File: config.mk
export PLATFORM = ihp-sg13g2
export DESIGN_NAME = gain_scale_pipe
export DESIGN_NICKNAME = d
export VERILOG_FILES = /design/src/rtl/gain_scale_pipe.sv
export SDC_FILE = /design/constraint.sdc
export NUM_CORES = 1
export LEC_CHECK = 0
export BUFFER_PORTS_ARGS = -buffer_cell sg13g2_buf_1
export CAP_MARGIN = 20
export CORE_ASPECT_RATIO = 1.1
export CORE_MARGIN = 18
export CORE_UTILIZATION = 50
export DETAILED_ROUTE_END_ITERATION = 6
export PLACE_DENSITY_LB_ADDON = 0.1
export SKIP_LAST_GASP = 1
export SYNTH_ARGS = -nofsm -noshare
export SYNTH_HDL_FRONTEND = slang
export SYNTH_SLANG_ARGS = --single-unit
export TNS_END_PERCENT = 10
File: constraint.sdc
create_clock -name Clock -period 6 [get_ports Clock]
set_input_delay 0.3 -clock Clock [delete_from_list [all_inputs] [get_ports Clock]]
set_output_delay 0.3 -clock Clock [all_outputs]
set_load 0.01 [all_outputs]
File: src/rtl/gain_scale_pipe.sv
// gain_scale_pipe
//   Multiplies each signed waveform sample by a Q2.10 gain and adds a signed
//   DC offset. The result is saturated to 12 bits and sent to the DAC as
//   offset-binary. A newly loaded gain is held pending. It becomes active
//   only when a start-of-period sample arrives, so a waveform period never
//   changes amplitude part way through.
//
// Ports
//   Clock        in   system clock (rising edge)
//   Reset        in   synchronous reset, active low
//   Sample_In    in   [11:0] signed sample
//   Sample_Valid in   Sample_In valid this cycle
//   Sample_Sop   in   first sample of a waveform period (qualified by valid)
//   Gain_In      in   [11:0] unsigned Q2.10 gain
//   Gain_Load    in   strobe: capture Gain_In as pending gain
//   Offset_In    in   [11:0] signed DC offset, sampled with each sample
//   Sat_Clr      in   clears Sat_Flag
//   Dac_Out      out  [11:0] offset-binary DAC code (holds when not valid)
//   Dac_Valid    out  Dac_Out valid this cycle
//   Sat_Flag     out  sticky saturation indicator
//   Gain_Active  out  [11:0] gain applied to samples entering now
module gain_scale_pipe #(
   parameter logic [11:0] GAIN_RST = 12'd1024,
   parameter logic [11:0] DAC_RST  = 12'h800
) (
   input  logic        Clock,
   input  logic        Reset,
   input  logic [11:0] Sample_In,
   input  logic        Sample_Valid,
   input  logic        Sample_Sop,
   input  logic [11:0] Gain_In,
   input  logic        Gain_Load,
   input  logic [11:0] Offset_In,
   input  logic        Sat_Clr,
   output logic [11:0] Dac_Out,
   output logic        Dac_Valid,
   output logic        Sat_Flag,
   output logic [11:0] Gain_Active
);

   logic [11:0] pend_gain;
   logic        pend_flag;
   logic        commit;
   logic [11:0] eff_gain;

   logic [11:0] s1_sample;
   logic [11:0] s1_gain;
   logic [11:0] s1_offset;
   logic        s1_valid;

   logic signed [24:0] prod;
   logic signed [24:0] rnd;
   logic               unused_rnd_lsb;

   logic [14:0] s2_res;
   logic [11:0] s2_offset;
   logic        s2_valid;

   logic signed [15:0] sum;
   logic [11:0]        clamped;
   logic               clipped;

   // A commit needs the pending flag as it was before this edge. A Gain_Load
   // in the same cycle only refills the pending register for the next period.
   always_comb begin
      commit   = Sample_Valid && Sample_Sop && pend_flag;
      eff_gain = commit ? pend_gain : Gain_Active;
   end

   always_ff @(posedge Clock) begin
      if (!Reset) begin
         pend_gain   <= '0;
         pend_flag   <= 1'b0;
         Gain_Active <= GAIN_RST;
      end else begin
         if (commit) begin
            Gain_Active <= pend_gain;
         end
         if (Gain_Load) begin
            pend_gain <= Gain_In;
            pend_flag <= 1'b1;
         end else if (commit) begin
            pend_flag <= 1'b0;
         end
      end
   end

   // Stage 1: register inputs together with the gain that applies to them.
   always_ff @(posedge Clock) begin
      if (!Reset) begin
         s1_valid <= 1'b0;
      end else begin
         s1_valid <= Sample_Valid;
      end
      s1_sample <= Sample_In;
      s1_gain   <= eff_gain;
      s1_offset <= Offset_In;
   end

   // Stage 2: the gain is zero-extended to 13 bits and treated as a positive
   // signed value. The rounding constant 512 is half of one LSB after the
   // shift, so results round half-up. Bits [24:10] are the product after an
   // arithmetic shift right by 10.
   always_comb begin
      prod           = $signed(s1_sample) * $signed({1'b0, s1_gain});
      rnd            = prod + 25'sd512;
      unused_rnd_lsb = ^rnd[9:0];
   end

   always_ff @(posedge Clock) begin
      if (!Reset) begin
         s2_valid <= 1'b0;
      end else begin
         s2_valid <= s1_valid;
      end
      s2_res    <= rnd[24:10];
      s2_offset <= s1_offset;
   end

   // Stage 3: add the offset, clamp to 12-bit signed, then convert to offset binary.
   always_comb begin
      sum     = $signed({s2_res[14], s2_res}) + $signed({{4{s2_offset[11]}}, s2_offset});
      clamped = sum[11:0];
      clipped = 1'b0;
      if (sum > 16'sd2047) begin
         clamped = 12'h7FF;
         clipped = 1'b1;
      end else if (sum < -16'sd2048) begin
         clamped = 12'h800;
         clipped = 1'b1;
      end
   end

   always_ff @(posedge Clock) begin
      if (!Reset) begin
         Dac_Out   <= DAC_RST;
         Dac_Valid <= 1'b0;
         Sat_Flag  <= 1'b0;
      end else begin
         Dac_Valid <= s2_valid;
         if (s2_valid) begin
            Dac_Out <= {~clamped[11], clamped[10:0]};
         end
         if (s2_valid && clipped) begin
            Sat_Flag <= 1'b1;
         end else if (Sat_Clr) begin
            Sat_Flag <= 1'b0;
         end
      end
   end

endmodule

=== Yosys cells after proc, flatten, opt, wreduce, memory -nomap -nowiden ===
Cells that the tools add are included.
Widths: inputs -> output; s select.

* Register bits: 104
* Word-level logic and storage cells: 33
* Output and inout bits: 26

* Multiply operators: 1
* Multiplexer cells: 9
* Add/sub/neg operators: 2
* Bitwise gates (word level): 1
* Reductions and logical operators: 5
* Order comparisons: 2

{| class="wikitable"
|+ Operator list
! cell !! number
|-
| $mux 12 || 3
|-
| $add 25x11->25 const B || 1
|-
| $mul 12x13->25 || 1
|-
| $add 15x12->16 || 1
|-
| $gt 16x12->1 const B || 1
|-
| $lt 16x12->1 const B || 1
|-
| $mux 1 || 6
|-
| $reduce_bool 2->1 || 2
|-
| $logic_and 1x1->1 || 3
|-
| $not 1->1 || 1
|}

=== Logic depth before layout (Yosys ltp) ===
* Depth in word-level cells: 6
* Gate-level depth with buffers: 23

=== Worst setup path before layout ===
OpenSTA, ideal clock, no wires.

* Path kind: register to register
* Start: register s1_gain[6]
* End: register s2_res[10]
* Data arrival time: 2940 ps
* Stages on the path, launching flop included: 23
* Slack: 2936 ps
* Setup time: 124 ps
* Cells stage by stage: dfrbpq_1 > buf_4 > buf_2 > a22oi_1 > o21ai_1 > xor2_1 > xnor2_1 > a21o_1 > a21oi_1 > or4_1 > nand4_1 > nor4_1 > xnor2_1 > nor2_1 > o21ai_1 > a221oi_1 > a221oi_1 > buf_2 > o21ai_1 > and3_2 > or3_1 > nand2_1 > xnor2_1

* Longest elaborated chain between the ends: 2

{| class="wikitable"
|+ Ends and longest elaborated chain
! element !! line !! text
|-
| from (decl) || 47 || <nowiki>logic [11:0] s1_gain;</nowiki>
|-
| from (signal assigned) || 96 || <nowiki>s1_gain <= eff_gain;</nowiki>
|-
| $mul 12x13->25 || 105 || <nowiki>prod = $signed(s1_sample) * $signed({1'b0, s1_gain});</nowiki>
|-
| $add 25x11->25 || 106 || <nowiki>rnd = prod + 25'sd512;</nowiki>
|-
| named net rnd[20] || 52 || <nowiki>logic signed [24:0] rnd;</nowiki>
|-
| to (signal assigned) || 116 || <nowiki>s2_res <= rnd[24:10];</nowiki>
|-
| to (decl) || 55 || <nowiki>logic [14:0] s2_res;</nowiki>
|}

The timed path passes the listed nets, and every way through them passes these cells.
A chain may end at the register's enable or synchronous reset.

=== Worst setup path after layout ===
* Start: register s1_sample[4]
* End: register s2_res[11]

* Longest elaborated chain between the ends: 2

{| class="wikitable"
|+ Ends and longest elaborated chain
! element !! line !! text
|-
| from (decl) || 46 || <nowiki>logic [11:0] s1_sample;</nowiki>
|-
| from (signal assigned) || 95 || <nowiki>s1_sample <= Sample_In;</nowiki>
|-
| $mul 12x13->25 || 105 ||
|-
| $add 25x11->25 || 106 ||
|-
| named net rnd[21] || 52 ||
|}

The timed path passes the listed nets, and every way through them passes these cells.

==> results.json <==
{
  "cp.required_ps": 6180,
  "dieWidth_um": 216,
  "taps": 0,
  "start_util": 0.505,
  "antenna_found_initial": 0,
  "power-per-cell-area_mw_per_mm2": 107,
  "arrival_ps": 4110,
  "ys_types": 36,
  "finalHoldViolations": 0,
  "status": "complete, but fails checks",
  "grt_pass1_wl_um": 51700,
  "wl_metal4_um": 625,
  "layout_commonest_cell": "nand2_1",
  "gp_congestion": 0.519,
  "crit_fanout": 8,
  "finalSetupTns_ps": 0,
  "ys_seq_elements": 103,
  "wirelength_um": 31500,
  "worstReg2RegStart": "s1_sample[4]$_DFF_P_",
  "drive_gt1_frac": 0.0142,
  "timing.hold.ws_ps": 74.2,
  "path_clk_slew_ps": 30,
  "setup_violations": 0,
  "cap_violations": 0,
  "dpl.hpwl_um": 25700,
  "power_mw": 2.09,
  "cp-startpoint": "s1_sample[4]$_DFF_P_",
  "final_cell_mix": "nand2_1, xnor2_1, buf_1",
  "dpl-instance-area_sq_mm": 0.0187,
  "netlist_area_sq_mm": 0.0178,
  "cts_buffers": 17,
  "r2r_end": "s2_res[11]$_DFF_P_",
  "grt_pass1_vias": 8909,
  "vias_per_cell": 5.75,
  "detail-route-antenna-nets": 0,
  "grt_setup_unrepaired": "no",
  "postCtsSetupBuffers": 0,
  "start_kind": "flop",
  "coreArea_sq_mm": 0.0352,
  "syn2layout_area_growth_pct": 9.75,
  "placementRows": 52,
  "first_iter_violations": 455,
  "die_h_um": 234,
  "slew_headroom": 0.827,
  "period_share": 0.655,
  "drc_errors": 0,
  "r2r.worst_path.cells": 23,
  "globalRouteTotalUtil": 0.0846,
  "syn_inst": 1358,
  "metal2Wirelength_um": 16300,
  "cts-root-buf": "buf_8",
  "postCtsHoldBufs": 0,
  "htreeDepth": 4,
  "hp-class": "in2reg",
  "ff2ff_setup_slack_ps": 2070,
  "leakagePower_nw": 1060,
  "hp-start": "Sample_In[5]",
  "skew_ps": 5.69,
  "fmax_mhz": 254,
  "worst_pin_slew_ps": 433,
  "firstDrtPassIters": 5,
  "hold_path_end": "s1_sample[5]$_DFF_P_",
  "synth_area_per_cell_sq_um": 13.1,
  "ios": 68,
  "wl_per_cell_um": 20.4,
  "whs_path_depth": 1,
  "endpoint_kind": "flop",
  "wl_metal3_um": 14600,
  "cts_tree": "built",
  "die-area_sq_mm": 0.0504,
  "clock_path_buffers": 2,
  "min_period_ps": 3930,
  "clock_latency_ps": 300,
  "critPathKind": "reg2reg",
  "port_buffers": 67,
  "vdd_drop_max_uv": 2240,
  "vias": 8902,
  "fin_area_sq_mm": 0.0195,
  "drv_fanout": 1,
  "ys_warn_count": 1,
  "seq_area_frac_synth": 0.284,
  "n_antenna_cell": 0,
  "finalNetCount": 1584,
  "drv_slew": 0,
  "ys.flop_type": "dfrbpq_1",
  "highest_layer": "Metal5",
  "grt_overflow_total": 0,
  "clock-sinks": 103,
  "post_cts_resized": 0,
  "grt_max_degree": 17,
  "failed_checks": "fanout limit"
}
-- report_power, final --
| group | switching (mW) | internal [mW] |
|---|---|---|
| clock network | 0.222 | 0.404 |
| registers | 0.0291 | 1.00 |
| logic | 0.247 | 0.186 |
| total | 0.498 | 1.59 |
-- final cells by class --
type	count	area [sq um]
tie cells	103	748
inverters	29	158
flip-flops and latches	103	5050
fillers	2058	15700
repair buffers	139	1010
clock inverters	9	49.0
clock buffers	17	749
multi-input cells	1149	11700
-- synthesized netlist by cell type (5+ instances only) --
cell type	count	area, sq um
buf_1	36	261
xor2_1	54	784
and2_1	50	454
buf_4	15	218
or2_1	38	345
mux2_1	17	308
nor3_1	8	72.6
inv_1	29	158
dfrbpq_1	103	5050
a221oi_1	19	276
nand2_1	249	1810
buf_2	19	172
buf_8	5	118
nand4_1	19	207
a21oi_1	88	798
nand2b_1	53	481
or3_1	10	127
a21o_1	30	381
a22oi_1	32	347
o21ai_1	125	1130
nor2_1	90	653
nand3_1	22	200
nor2b_1	27	245
xnor2_1	190	2760
nand3b_1	8	102
and3_1	5	63.5
-- logic make-up after synthesis --
logic type,synth area share
AO/OA/AOI/OAI,0.166
multiplexers,0.0174
other,0.000408
AND/OR/NAND/NOR,0.278
flip-flops,0.284
buffers and inverters,0.0547
XOR/XNOR,0.199
-- critical path, stage by stage, from the launching register on --
cell and delay, ps:
dfrbpq_1 210, buf_1 160, buf_1 180, buf_1 200
a22oi_1 100, o21ai_1 210, xor2_1 170, xnor2_1 130
xnor2_1 120, xor2_1 140, buf_1 170, or4_1 130
nand4_1 100, nor4_1 210, xnor2_1 140, nor2_1 100
o21ai_1 150, a221oi_1 170, a221oi_1 430, o21ai_1 110
and3_2 130, or3_1 170, a21oi_2 70, xnor2_1 90
-- worst max-delay path by stage --
stage | slack [ps] | end
floorplan | 2940 | s2_res[10]$_DFF_P_
global placement | 2150 | s2_res[11]$_DFF_P_
detailed placement | 2100 | s2_res[11]$_DFF_P_
CTS | 2090 | s2_res[11]$_DFF_P_
global route | 1630 | s2_res[11]$_DFF_P_
finish | 2070 | s2_res[11]$_DFF_P_
-- registers in the layout, indices dropped and copies added, names as in the netlist --
name and flops:
s2_res 14, Dac_Out 12, Gain_Active 12, pend_gain 12
s1_gain 12, s1_offset 12, s1_sample 12, s2_offset 12
Dac_Valid 1, Sat_Flag 1, pend_flag 1, s1_valid 1
s2_valid 1
-- layer usage --
metal,track usage,vias up
Metal5,0,-
Metal2,0.197,3896
Metal1,-,4867
Metal3,0.145,137
Metal4,0,2
-- per-stage QoR --
| step | std cells | util | setup WS [ps] |
|---|---|---|---|
| after floorplan | 1460 | - | 2940 |
| after global placement | 1523 | 0.532 | 2150 |
| after detailed placement | 1523 | 0.532 | 2100 |
| after CTS | 1549 | 0.554 | 2090 |
| after global routing | 1549 | 0.554 | 1630 |
| final | 1549 | 0.554 | 2070 |
(Power assumes the default switching activity.)
